## src/rtl/uart_rx_framed_if.sv

```systemverilog
// Output stream of the framed UART receiver: the received payload plus its
// per-frame error flags, and the sticky overrun flag. The handshake is valid/ready.
//   master : receiver side (drives data, valid and flags; samples in_ready)
//   slave  : consumer side (samples data, valid and flags; drives in_ready)
interface uart_rx_framed_if #(
  parameter int DATA_BITS = 8
);
  logic [DATA_BITS-1:0] out_data;
  logic                 out_valid;
  logic                 in_ready;
  logic                 out_parity_err;
  logic                 out_frame_err;
  logic                 out_overrun;

  modport master (
    output out_data, out_valid, out_parity_err, out_frame_err, out_overrun,
    input  in_ready
  );

  modport slave (
    input  out_data, out_valid, out_parity_err, out_frame_err, out_overrun,
    output in_ready
  );
endinterface

```

## src/rtl/uart_rx_framed.sv

```systemverilog
// Parametrised UART receiver. It samples each bit at mid-bit, rejects false
// starts, and synchronises the raw line. Each frame goes into a valid/ready
// output register together with its parity-error and frame-error flags.
// When that register is still full, a new frame is dropped and the sticky
// overrun flag is set.
// Ports:
//   clk        system clock, rising edge
//   rst_n      asynchronous active-low reset
//   in_serial  raw serial line, idle high, asynchronous to clk
//   out_busy   high while a frame is being received (not IDLE / WAIT_HIGH)
//   rx         output stream (data, valid, ready, parity/frame/overrun flags)
module uart_rx_framed #(
  parameter int CLOCKS_PER_BIT = 4,
  parameter int DATA_BITS      = 8,
  parameter int PARITY         = 0,
  parameter int STOP_BITS      = 1,
  parameter int SYNC_STAGES    = 2
) (
  input  logic             clk,
  input  logic             rst_n,
  input  logic             in_serial,
  output logic             out_busy,
  uart_rx_framed_if.master rx
);

  localparam int HALF = CLOCKS_PER_BIT / 2;
  localparam int PB   = (PARITY != 0) ? 1 : 0;
  localparam int N    = DATA_BITS + PB + STOP_BITS;
  localparam int CW   = $clog2(CLOCKS_PER_BIT);
  localparam int BW   = $clog2(N + 1);

  localparam logic [CW-1:0] CNT_HALF  = CW'(HALF - 1);
  localparam logic [CW-1:0] CNT_BIT   = CW'(CLOCKS_PER_BIT - 1);
  localparam logic [BW-1:0] LAST_DATA = BW'(DATA_BITS - 1);
  localparam logic [BW-1:0] LAST_STOP = BW'(STOP_BITS - 1);
  localparam logic          ODD       = (PARITY == 1);

  typedef enum logic [2:0] {
    S_IDLE, S_START, S_DATA, S_PAR, S_STOP, S_WAIT_HIGH
  } state_t;

  logic [SYNC_STAGES-1:0] sync;
  logic                   s;
  state_t                 state, state_n;
  logic [CW-1:0]          cnt, cnt_n;
  logic [BW-1:0]          bit_cnt, bit_n;
  logic [DATA_BITS-1:0]   shreg, shreg_n;
  logic                   perr, perr_n;
  logic                   ferr, ferr_n;
  logic                   done;
  logic                   tick;

  // Synchronizer: resets to idle-high so that releasing reset cannot look like a start bit
  always_ff @(posedge clk or negedge rst_n) begin
    if (!rst_n) sync <= '1;
    else        sync <= {sync[SYNC_STAGES-2:0], in_serial};
  end

  assign s        = sync[SYNC_STAGES-1];
  assign tick     = (cnt == '0);
  assign out_busy = (state != S_IDLE) && (state != S_WAIT_HIGH);

  always_ff @(posedge clk or negedge rst_n) begin
    if (!rst_n) begin
      state   <= S_IDLE;
      cnt     <= '0;
      bit_cnt <= '0;
      shreg   <= '0;
      perr    <= 1'b0;
      ferr    <= 1'b0;
    end else begin
      state   <= state_n;
      cnt     <= cnt_n;
      bit_cnt <= bit_n;
      shreg   <= shreg_n;
      perr    <= perr_n;
      ferr    <= ferr_n;
    end
  end

  // Each bit is sampled once, when the cycle counter reaches 0, and the counter then reloads.
  // bit_cnt counts the samples taken within the current state.
  always_comb begin
    state_n = state;
    cnt_n   = cnt;
    bit_n   = bit_cnt;
    shreg_n = shreg;
    perr_n  = perr;
    ferr_n  = ferr;
    done    = 1'b0;
    case (state)
      S_IDLE: begin
        if (!s) begin
          cnt_n   = CNT_HALF;
          bit_n   = '0;
          perr_n  = 1'b0;
          ferr_n  = 1'b0;
          state_n = S_START;
        end
      end
      S_START: begin
        if (!tick) begin
          cnt_n = cnt - CW'(1);
        end else if (s) begin
          state_n = S_IDLE;
        end else begin
          cnt_n   = CNT_BIT;
          state_n = S_DATA;
        end
      end
      S_DATA: begin
        if (!tick) begin
          cnt_n = cnt - CW'(1);
        end else begin
          cnt_n   = CNT_BIT;
          shreg_n = {s, shreg[DATA_BITS-1:1]};
          if (bit_cnt == LAST_DATA) begin
            bit_n   = '0;
            state_n = (PB != 0) ? S_PAR : S_STOP;
          end else begin
            bit_n = bit_cnt + BW'(1);
          end
        end
      end
      S_PAR: begin
        if (!tick) begin
          cnt_n = cnt - CW'(1);
        end else begin
          cnt_n   = CNT_BIT;
          perr_n  = (^shreg) ^ s ^ ODD;
          state_n = S_STOP;
        end
      end
      S_STOP: begin
        if (!tick) begin
          cnt_n = cnt - CW'(1);
        end else begin
          ferr_n = ferr | ~s;
          if (bit_cnt == LAST_STOP) begin
            // No wait for the end of the stop bit. This lets back-to-back frames be caught.
            done    = 1'b1;
            cnt_n   = '0;
            bit_n   = '0;
            state_n = ferr_n ? S_WAIT_HIGH : S_IDLE;
          end else begin
            cnt_n = CNT_BIT;
            bit_n = bit_cnt + BW'(1);
          end
        end
      end
      S_WAIT_HIGH: begin
        if (s) state_n = S_IDLE;
      end
      default: state_n = S_IDLE;
    endcase
  end

  // Output register: the frame is loaded at the edge that ends the last stop sample.
  always_ff @(posedge clk or negedge rst_n) begin
    if (!rst_n) begin
      rx.out_data       <= '0;
      rx.out_valid      <= 1'b0;
      rx.out_parity_err <= 1'b0;
      rx.out_frame_err  <= 1'b0;
      rx.out_overrun    <= 1'b0;
    end else if (done) begin
      if (rx.out_valid && !rx.in_ready) begin
        rx.out_overrun <= 1'b1;
      end else begin
        rx.out_data       <= shreg_n;
        rx.out_parity_err <= perr_n;
        rx.out_frame_err  <= ferr_n;
        rx.out_valid      <= 1'b1;
        if (rx.out_valid) rx.out_overrun <= 1'b0;
      end
    end else if (rx.out_valid && rx.in_ready) begin
      rx.out_valid   <= 1'b0;
      rx.out_overrun <= 1'b0;
    end
  end

endmodule

```

## src/flat_wrapper.sv

```systemverilog
// flat-port wrapper written by rule: the top's interface ports become plain ports
module uart_rx_framed_flat 
#(
  parameter int CLOCKS_PER_BIT = 4,
  parameter int DATA_BITS      = 8,
  parameter int PARITY         = 0,
  parameter int STOP_BITS      = 1,
  parameter int SYNC_STAGES    = 2
)
  (clk, rst_n, in_serial, out_busy, rx_out_data, rx_out_valid, rx_out_parity_err, rx_out_frame_err, rx_out_overrun, rx_in_ready);
  uart_rx_framed_if #(.DATA_BITS(DATA_BITS)) rx_i ();
  input  logic clk;
  input  logic rst_n;
  input  logic in_serial;
  output logic out_busy;
  output wire logic [$bits(rx_i.out_data)-1:0] rx_out_data;
  output wire logic [$bits(rx_i.out_valid)-1:0] rx_out_valid;
  output wire logic [$bits(rx_i.out_parity_err)-1:0] rx_out_parity_err;
  output wire logic [$bits(rx_i.out_frame_err)-1:0] rx_out_frame_err;
  output wire logic [$bits(rx_i.out_overrun)-1:0] rx_out_overrun;
  input wire logic [$bits(rx_i.in_ready)-1:0] rx_in_ready;
  assign rx_out_data = rx_i.out_data;
  assign rx_out_valid = rx_i.out_valid;
  assign rx_out_parity_err = rx_i.out_parity_err;
  assign rx_out_frame_err = rx_i.out_frame_err;
  assign rx_out_overrun = rx_i.out_overrun;
  assign rx_i.in_ready = rx_in_ready;
  uart_rx_framed #(.CLOCKS_PER_BIT(CLOCKS_PER_BIT), .DATA_BITS(DATA_BITS), .PARITY(PARITY), .STOP_BITS(STOP_BITS), .SYNC_STAGES(SYNC_STAGES)) u_core (.clk(clk), .rst_n(rst_n), .in_serial(in_serial), .out_busy(out_busy), .rx(rx_i));
endmodule
```

## config.mk

```make
export PLATFORM = ihp-sg13g2
export DESIGN_NAME = uart_rx_framed_flat
export DESIGN_NICKNAME = d
export VERILOG_FILES = /design/src/rtl/uart_rx_framed_if.sv /design/src/rtl/uart_rx_framed.sv /design/src/flat_wrapper.sv
export SDC_FILE = /design/constraint.sdc
export NUM_CORES = 1
export LEC_CHECK = 0
export BUFFER_PORTS_ARGS = -buffer_cell sg13g2_buf_2
export CORE_ASPECT_RATIO = 0.6
export CORE_MARGIN = 35
export CORE_UTILIZATION = 41
export CTS_BUF_LIST = sg13g2_buf_16
export DETAILED_ROUTE_END_ITERATION = 10
export GPL_ROUTABILITY_DRIVEN = 0
export PLACE_DENSITY = 0.69
export SLEW_MARGIN = 20
export SYNTH_ARGS = -nofsm -noshare
export SYNTH_HDL_FRONTEND = slang
export SYNTH_SLANG_ARGS = --single-unit
```

## constraint.sdc

```tcl
create_clock -name clk -period 3.2 [get_ports clk]
set_clock_uncertainty 0.15 [all_clocks]
set_input_delay 0 -clock clk [delete_from_list [all_inputs] [get_ports clk]]
set_output_delay 0 -clock clk [all_outputs]
set_load 0.02 [all_outputs]
```

==> flow_metrics.env, run 1 <==
export IMPL_grt_usage_pct=3.051
export IMPL_layout_commonest_cell="dfrbpq_1"
export IMPL_critPathRequiredTime_ps=3080
export IMPL_synth_distinct_cells=27
export IMPL_fin_ws_ps=1617
export IMPL_hp_class="flip-flop to flip-flop"
export IMPL_p_leak_nw=215.8
export IMPL_post_dp_hpwl_um=3870
export IMPL_num_rows=16
export IMPL_port_buffers=16
export IMPL_finalCoreUtilization_pct=54.86
export IMPL_grt_max_degree=9
export IMPL_cts_buffers=9
export IMPL_synth_seq_cells=33
export IMPL_end_kind="flip-flop"
export IMPL_criticalPathCategory="flip-flop to flip-flop"
export IMPL_power_density_mw_per_mm2=465.8
export IMPL_ioPinCount=17
export IMPL_htree_levels=3
export IMPL_root_buffer="buf_16"
export IMPL_tightest_slew_ps=257.6
export IMPL_drt_pass1_iterations=4
export IMPL_syn_area_per_cell_sq_um=18.81
export IMPL_wl_per_cell_um=25.86
export IMPL_fanout_violations=0
export IMPL_vias_per_cell=6.175
export IMPL_placed_cell_area_sq_mm=0.003168
export IMPL_fp_dieH_um=136.4
export IMPL_setup_violations=0
export IMPL_fin_cells=200
export IMPL_worstSkewPairLatency_ps=160
export IMPL_die_w_um=180.6
export IMPL_hold_violations=0
export IMPL_design_area_sq_mm=0.003663
export IMPL_die_area_sq_mm=0.02463
export IMPL_yosys_warnings=1
export IMPL_relSlewSlack_pct=89.73
export IMPL_cts_tree="built"
export IMPL_clockBufferDepth=2
export IMPL_ant_nets=0
export IMPL_first_iter_violations=59
export IMPL_first_global_vias=1347
export IMPL_routed_wl_um=5171
export IMPL_cp_start_kind="flip-flop"
export IMPL_ir_drop_mv=4.903
export IMPL_timing_hold_ws_ps=43.27
export IMPL_drc=0
export IMPL_ys_seq_area_share_pct=53.71
export IMPL_crit_arrival_ps=1470
export IMPL_nets=199
export IMPL_design_core_area_sq_mm=0.006677
export IMPL_synth_nets=164
export IMPL_n_tap_cell=0
export IMPL_max_freq_mhz=631.9
export IMPL_clk_pin_slew_worst_paths_ps=20
export IMPL_grt_overflow=0
export IMPL_power_mw=1.706
export IMPL_vias=1235
export IMPL_pre_cts_ws_ps=1645
export IMPL_antenna_found_initial=0
export IMPL_n_antenna_cell=0
export IMPL_worstHoldPathCells=0
export IMPL_fin_crit_sh_pct=49.45
export IMPL_syn2layout_area_growth_pct=21.70
export IMPL_fin_crit_ps=1583
export IMPL_grt_pass1_wl_um=8388
export IMPL_ff2ff_path_depth=7
export IMPL_path_max_fanout=8
export IMPL_layout_drive_gt1_share_pct=17.50
export IMPL_clock_sinks=33
export IMPL_synthCells=160
export IMPL_cap_violations=0
export IMPL_start_util_pct=45.08
export IMPL_outcome="finished clean"
export IMPL_finalMaxSlewViolations=0
export IMPL_cts_repair_resized=0
export IMPL_dp_cells=181
export IMPL_syn_area_sq_mm=0.003010
export IMPL_final_cell_mix="33 x dfrbpq_1, 19 x inv_1, 16 x buf_2, 14 x buf_1, 12 x o21ai_1"
export IMPL_tns_ps=0
export IMPL_rsz0062_at_grt="false"
-- Yosys cell counts --
cell,number,area (sq um)
a21o_1,2,25.40
a21oi_1,10,90.72
a21oi_2,1,14.52
a221oi_1,2,29.03
a22oi_1,4,43.39
and3_1,1,12.70
buf_1,5,36.29
buf_2,1,9.072
buf_4,3,43.55
dfrbpq_1,33,1617
inv_1,12,65.32
mux2_1,11,199.6
mux2_2,7,139.7
nand2_1,5,36.29
nand2b_1,4,36.29
nand3_1,6,54.43
nand4_1,3,32.66
nor2_1,11,79.83
nor2b_1,6,54.43
nor3_1,3,27.22
nor4_1,1,10.89
nor4_2,2,43.55
o21ai_1,12,108.9
or2_1,3,27.22
or3_1,1,12.70
xnor2_1,9,130.6
xor2_1,2,29.03
-- worst max-delay path, cell delays in order (launching register included) --
cell      delay [ps]
dfrbpq_1         220
buf_1            160
buf_1            200
nor2b_1          180
a221oi_1         120
a22oi_1          190
nand4_1          150
a21oi_1           90
-- state kept, by name, indices dropped and copies added, names as in the netlist --
| register | cells |
|---|---|
| u_core.bit_cnt | 4 |
| u_core.cnt | 2 |
| u_core.ferr | 1 |
| u_core.perr | 1 |
| u_core.rx.out_data | 8 |
| u_core.rx.out_frame_err | 1 |
| u_core.rx.out_overrun | 1 |
| u_core.rx.out_parity_err | 1 |
| u_core.rx.out_valid | 1 |
| u_core.shreg | 8 |
| u_core.state | 3 |
| u_core.sync | 2 |
-- metal layers --
metal   wire [um]  vias up  global-route usage [%]  part of all wire, %
Metal5          0        -                       0                    0
Metal2       2598      568                   7.142                   50
Metal4         74        0                       0                  1.4
Metal1          -      652                       -                    -
Metal3       2499       15                   5.289                   48
-- worst paths after layout --
check / from / to / slack [ps]
setup / recovery: u_core.state[2]$_DFFE_PN0P_ / u_core.state[1]$_DFFE_PN0P_ / 1620
hold / removal: u_core.sync[0]$_DFF_PN1_ / u_core.sync[1]$_DFF_PN1_ / 40
setup reg to reg: u_core.state[2]$_DFFE_PN0P_ / u_core.state[1]$_DFFE_PN0P_ / 1620
hold reg to reg: u_core.sync[0]$_DFF_PN1_ / u_core.sync[1]$_DFF_PN1_ / 40
max in group asynchronous: rst_n / u_core.state[1]$_DFFE_PN0P_ / 2110
min in group asynchronous: rst_n / u_core.rx.out_data[7]$_DFFE_PN0P_ / 270
-- cells by family after synthesis --
group	after synthesis	share of synthesized area, %
AND/OR/NAND/NOR	46	14.23
flip-flops	33	53.71
AO/OA/AOI/OAI	31	10.36
buffers and inverters	21	5.124
multiplexers	18	11.27
XOR/XNOR	11	5.305
-- layout make-up --
cell class / instances / area (sq um)
multi-input combinational: 106 / 1239
clock inverter: 7 / 38.10
timing repair buffer: 33 / 295.7
inverter: 12 / 65.32
clock buffer: 9 / 408.2
fill: 345 / 3014
sequential: 33 / 1617
-- timing repair --
item / CTS / global route
hold buffers: 3 / 0
endpoints found under the hold margin: 8 / 0
setup buffers: 0 / 0
-- report_power, final --
group / switching [mW] / internal [mW] / total (mW)
Sequential: 0.0507 / 0.695 / 0.746
Combinational: 0.230 / 0.165 / 0.395
Clock: 0.151 / 0.414 / 0.565
Total: 0.432 / 1.27 / 1.71
No activity file was read; power rests on OpenSTA's default activity.
==> inputs of run 2 (changes only) <==
--- a/config.mk
+++ b/config.mk
@@ -12,7 +12,7 @@
 export CTS_BUF_LIST = sg13g2_buf_16
 export DETAILED_ROUTE_END_ITERATION = 10
 export GPL_ROUTABILITY_DRIVEN = 0
-export PLACE_DENSITY = 0.69
+export PLACE_DENSITY = 0.71
 export SLEW_MARGIN = 20
 export SYNTH_ARGS = -nofsm -noshare
 export SYNTH_HDL_FRONTEND = slang
==> constraint.sdc (replaced) <==
create_clock -name clk -period 1.3 [get_ports clk]
set_clock_uncertainty 0.15 [all_clocks]
set_input_delay 0 -clock clk [delete_from_list [all_inputs] [get_ports clk]]
set_output_delay 0 -clock clk [all_outputs]
set_load 0.02 [all_outputs]
==> flow_metrics.env, run 2 (synthesis results as in run 1) <==
export IMPL_rsz0062_at_grt="true"
export IMPL_grt_max_degree=9
export IMPL_num_rows=16
export IMPL_first_iter_violations=50
export IMPL_fin_crit_sh_pct=98.43
export IMPL_end_kind="flip-flop"
export IMPL_ir_drop_mv=10.18
export IMPL_final_cell_mix="28 x buf_1, 28 x dfrbpq_1, 21 x buf_2, 19 x inv_1, 12 x o21ai_1"
export IMPL_tightest_slew_ps=258.2
export IMPL_grt_pass1_wl_um=8856
export IMPL_hp_class="flip-flop to flip-flop"
export IMPL_drt_pass1_iterations=4
export IMPL_cts_buffers=9
export IMPL_fin_ws_ps=20.47
export IMPL_p_leak_nw=203.8
export IMPL_antenna_found_initial=0
export IMPL_path_max_fanout=4
export IMPL_relSlewSlack_pct=89.70
export IMPL_criticalPathCategory="flip-flop to flip-flop"
export IMPL_pre_cts_ws_ps=-7.592
export IMPL_cts_tree="built"
export IMPL_routed_wl_um=5647
export IMPL_vias=1357
export IMPL_nets=222
export IMPL_start_util_pct=45.08
export IMPL_fp_dieH_um=136.4
export IMPL_critPathRequiredTime_ps=1150
export IMPL_finalMaxSlewViolations=0
export IMPL_die_w_um=180.6
export IMPL_layout_drive_gt1_share_pct=24.66
export IMPL_grt_overflow=0
export IMPL_fin_cells=223
export IMPL_vias_per_cell=6.085
export IMPL_dp_cells=201
export IMPL_design_core_area_sq_mm=0.006677
export IMPL_root_buffer="buf_16"
export IMPL_fin_crit_ps=1280
export IMPL_worstSkewPairLatency_ps=160
export IMPL_cap_violations=0
export IMPL_setup_violations=0
export IMPL_cp_start_kind="flip-flop"
export IMPL_n_tap_cell=0
export IMPL_ant_nets=0
export IMPL_max_freq_mhz=781.5
export IMPL_clockBufferDepth=2
export IMPL_crit_arrival_ps=1130
export IMPL_clk_pin_slew_worst_paths_ps=20
export IMPL_htree_levels=3
export IMPL_grt_usage_pct=3.145
export IMPL_fanout_violations=0
export IMPL_ioPinCount=17
export IMPL_wl_per_cell_um=25.32
export IMPL_syn2layout_area_growth_pct=30.62
export IMPL_clock_sinks=33
export IMPL_hold_violations=0
export IMPL_power_density_mw_per_mm2=1127
export IMPL_drc=0
export IMPL_first_global_vias=1420
export IMPL_die_area_sq_mm=0.02463
export IMPL_post_dp_hpwl_um=4367
export IMPL_n_antenna_cell=0
export IMPL_outcome="finished clean"
export IMPL_port_buffers=16
export IMPL_reg_largest_list="u_core.rx.out_data x8, u_core.shreg x8, u_core.bit_cnt x4"
==> run 2: cell types whose count changed in the layout (fill, tap and decap cells not counted), moves of 2 or more <==
cell,delta
buf_4,+2
buf_2,+5
dfrbpq_1,-5
nor3_1,-2
nor3_2,+2
dfrbpq_2,+5
buf_1,+14
buf_8,+2
==> run 2: timing repair <==
item / in CTS / in global routing
hold endpoints to repair: 6 / 0
pin swaps: 1 / 6
setup endpoints to repair: 3 / 15
gates resized for setup: 3 / 15
setup buffers: 0 / 3
hold buffers: 3 / 0
==> run 2: power by group <==
| part | switching, mW | internal [mW] |
|---|---|---|
| registers | 0.118 | 1.72 |
| clock network | 0.359 | 1.02 |
| logic | 0.670 | 0.542 |
==> run 2: stage by stage <==
step | util (%) | instance area (sq um) | total power, mW | hold WS [ps] | setup TNS [ps]
3_5_place_dp | 50.03 | 3340 | 2.920 | -37.20 | -11.25
3_3_place_gp | 50.03 | 3340 | 2.874 | -40.03 | 0
5_1_grt | 58.89 | 3932 | 4.611 | 49.82 | -50.42
2_1_floorplan | - | 3012 | 2.561 | -99.16 | -263.1
4_1_cts | 57.66 | 3850 | 4.337 | 45.84 | 0
6_report | 58.89 | 3932 | 4.430 | 44.91 | 0
==> run 2: final timing paths <==
kind | start | to | slack, ps | cells past startpoint
setup / recovery | u_core.bit_cnt[1]$_DFFE_PN0P_ | u_core.state[0]$_DFFE_PN0P_ | 20 | 6
hold / removal | u_core.sync[0]$_DFF_PN1_ | u_core.sync[1]$_DFF_PN1_ | 40 | 0
setup reg to reg | u_core.bit_cnt[1]$_DFFE_PN0P_ | u_core.state[0]$_DFFE_PN0P_ | 20 | 6
hold reg to reg | u_core.sync[0]$_DFF_PN1_ | u_core.sync[1]$_DFF_PN1_ | 40 | 0
max in group asynchronous | rst_n | u_core.bit_cnt[1]$_DFFE_PN0P_ | 380 | 3
min in group asynchronous | rst_n | u_core.shreg[4]$_DFF_PN0_ | 290 | 2
==> run 2: critical path: stages (launching register included) <==
cell and delay, ps:
dfrbpq_2 180, nor4_2 170, buf_2 130, a221oi_1 70
a22oi_1 190, nand4_1 130, o21ai_1 100
==> run 2: per-layer routing <==
layer   track usage [%]  routed length (um)  vias up
Metal4                0                 105        2
Metal5                0                  25        -
Metal1                -                   -      699
Metal2            6.996                2650      623
Metal3            5.730                2865       33
==> run 2: layout make-up <==
| cell class | instances | area, sq um |
|---|---|---|
| fillers | 340 | 2745 |
| flip-flops and latches | 33 | 1626 |
| multi-input cells | 106 | 1276 |
| repair buffers | 56 | 518.9 |
| clock buffers | 9 | 408.2 |
| inverters | 12 | 65.32 |
| clock inverters | 7 | 38.10 |
==> inputs of run 3 (changes only) <==
--- a/config.mk
+++ b/config.mk
@@ -9,7 +9,7 @@
 export CORE_ASPECT_RATIO = 0.6
 export CORE_MARGIN = 35
 export CORE_UTILIZATION = 41
-export CTS_BUF_LIST = sg13g2_buf_16
+export CTS_BUF_LIST = sg13g2_buf_8
 export DETAILED_ROUTE_END_ITERATION = 10
 export GPL_ROUTABILITY_DRIVEN = 0
 export PLACE_DENSITY = 0.71
==> flow_metrics.env, run 3 (synthesis results as in run 1) <==
export IMPL_outcome="finished clean"
export IMPL_num_rows=16
export IMPL_cp_start_kind="flip-flop"
export IMPL_n_antenna_cell=0
export IMPL_hold_violations=0
export IMPL_p_leak_nw=211.7
export IMPL_placed_cell_area_sq_mm=0.003340
export IMPL_drc=0
export IMPL_start_util_pct=45.08
export IMPL_max_freq_mhz=777.3
export IMPL_post_dp_hpwl_um=4367
export IMPL_path_max_fanout=7
export IMPL_timing_hold_ws_ps=45.78
export IMPL_r2r_start="u_core.state[0]$_DFFE_PN0P_"
export IMPL_setup_violations=0
export IMPL_cap_violations=0
export IMPL_rsz0062_at_grt="true"
export IMPL_cts_buffers=9
export IMPL_fp_dieH_um=136.4
export IMPL_grt_usage_pct=3.161
export IMPL_clockBufferDepth=2
export IMPL_layout_drive_gt1_share_pct=22.87
export IMPL_fin_crit_sh_pct=98.96
export IMPL_final_cell_mix="29 x buf_1, 28 x dfrbpq_1, 21 x buf_2, 19 x inv_1, 12 x o21ai_1"
export IMPL_nets=222
export IMPL_root_buffer="buf_8"
export IMPL_grt_max_degree=9
export IMPL_ant_nets=0
export IMPL_hold_start="u_core.sync[0]$_DFF_PN1_"
export IMPL_first_iter_violations=38
export IMPL_crit_arrival_ps=1180
export IMPL_tns_ps=0
export IMPL_design_core_area_sq_mm=0.006677
export IMPL_finalCoreUtilization_pct=55.49
export IMPL_wirelength_metal2_um=2627
export IMPL_ir_drop_mv=9.766
export IMPL_final_seq_area_sq_mm=0.001626
export IMPL_endpoint="u_core.state[2]$_DFFE_PN0P_"
export IMPL_hp_class="flip-flop to flip-flop"
export IMPL_layout_commonest_cell="buf_1"
export IMPL_clock_sinks=33
export IMPL_wl_metal3_um=2866
export IMPL_die_area_sq_mm=0.02463
export IMPL_power_density_mw_per_mm2=1032
export IMPL_port_buffers=16
export IMPL_worstSkewPairLatency_ps=170
export IMPL_fanout_violations=0
export IMPL_wl_metal4_um=158
export IMPL_grt_pass1_wl_um=8848
export IMPL_wl_per_cell_um=25.35
export IMPL_finalMaxSlewViolations=0
export IMPL_drt_pass1_iterations=4
export IMPL_relSlewSlack_pct=90.42
export IMPL_n_tap_cell=0
export IMPL_htree_levels=3
export IMPL_criticalPathCategory="flip-flop to flip-flop"
export IMPL_first_global_vias=1418
export IMPL_antenna_found_initial=0
export IMPL_critPathRequiredTime_ps=1200
export IMPL_syn2layout_area_growth_pct=23.09
export IMPL_ff2ff_path_depth=7
export IMPL_end_kind="flip-flop"
export IMPL_fin_crit_ps=1286
export IMPL_fill_cells=354
export IMPL_design_area_sq_mm=0.003705
export IMPL_ioPinCount=17
export IMPL_setup_worst_path_start="u_core.state[0]$_DFFE_PN0P_"
export IMPL_die_w_um=180.6
export IMPL_cts_tree="built"
export IMPL_multiInputGateArea_sq_mm=0.001261
export IMPL_rr_endpoint="u_core.state[2]$_DFFE_PN0P_"
export IMPL_grt_overflow=0
export IMPL_reg_largest_list="u_core.rx.out_data x8, u_core.shreg x8, u_core.bit_cnt x4"
export IMPL_tightest_slew_ps=240.3
export IMPL_vias=1351
export IMPL_clk_pin_slew_worst_paths_ps=30
export IMPL_routed_wl_um=5653
export IMPL_vias_per_cell=6.058
export IMPL_r2r_slack_ps=10
run 3: cell count changes in the layout (fill, tap and decap cells not counted):
cell / change
buf_8: +8
nor2b_2: -1
buf_1: +1
buf_16: -9
nor3_2: -1
nor2b_1: +1
nor2_1: +1
nor3_1: +1
nor2_2: -1
run 3: worst max-delay path: stages (launching register included):
cell      delay [ps]
dfrbpq_1         220
buf_2            140
buf_2            130
a21oi_1           70
a22oi_1          180
buf_1            120
nand3_1           90
nand2b_1          60
run 3: repair_timing:
action,4_1_cts,5_1_grt
gates cloned,0,0
endpoints found under the setup margin,3,15
gates resized for setup,3,10
pin swaps,1,6
endpoints found under the hold margin,6,0
hold buffers,3,0
setup buffers,0,3
run 3: cell type report:
type / count / area share [%]
clock buffers: 9 / 5.730
clock inverters: 7 / 1.028
inverters: 12 / 1.763
multi-input cells: 106 / 34.04
flip-flops and latches: 33 / 43.88
repair buffers: 56 / 13.57
run 3: through the flow:
stage | setup slack (ps) | cells | power, mW
CTS | 2.898 | 220 | 3.763
detailed placement | -7.592 | 201 | 2.920
global placement | 31.58 | 201 | 2.874
floorplan | -37.58 | 160 | 2.561
global route | -22.51 | 223 | 3.993
finish | 13.51 | 223 | 3.824
run 3: power by group:
part | internal [mW] | switching (mW)
Clock | 0.523 | 0.282
Combinational | 0.514 | 0.668
Sequential | 1.72 | 0.117
run 3: worst min path at each step:
stage	to	cells past startpoint
5_1_grt	u_core.sync[1]$_DFF_PN1_	0
4_1_cts	u_core.sync[1]$_DFF_PN1_	0
3_3_place_gp	u_core.sync[0]$_DFF_PN1_	2
2_1_floorplan	u_core.sync[0]$_DFF_PN1_	1
3_5_place_dp	u_core.sync[0]$_DFF_PN1_	2
6_report	u_core.sync[1]$_DFF_PN1_	0
run 3: per-layer routing:
layer | up-vias | part of all wire (%) | track usage [%]
Metal5 | - | 0 | 0
Metal4 | 0 | 2.8 | 0
Metal3 | 49 | 51 | 5.730
Metal2 | 605 | 46 | 7.069
Metal1 | 697 | - | -
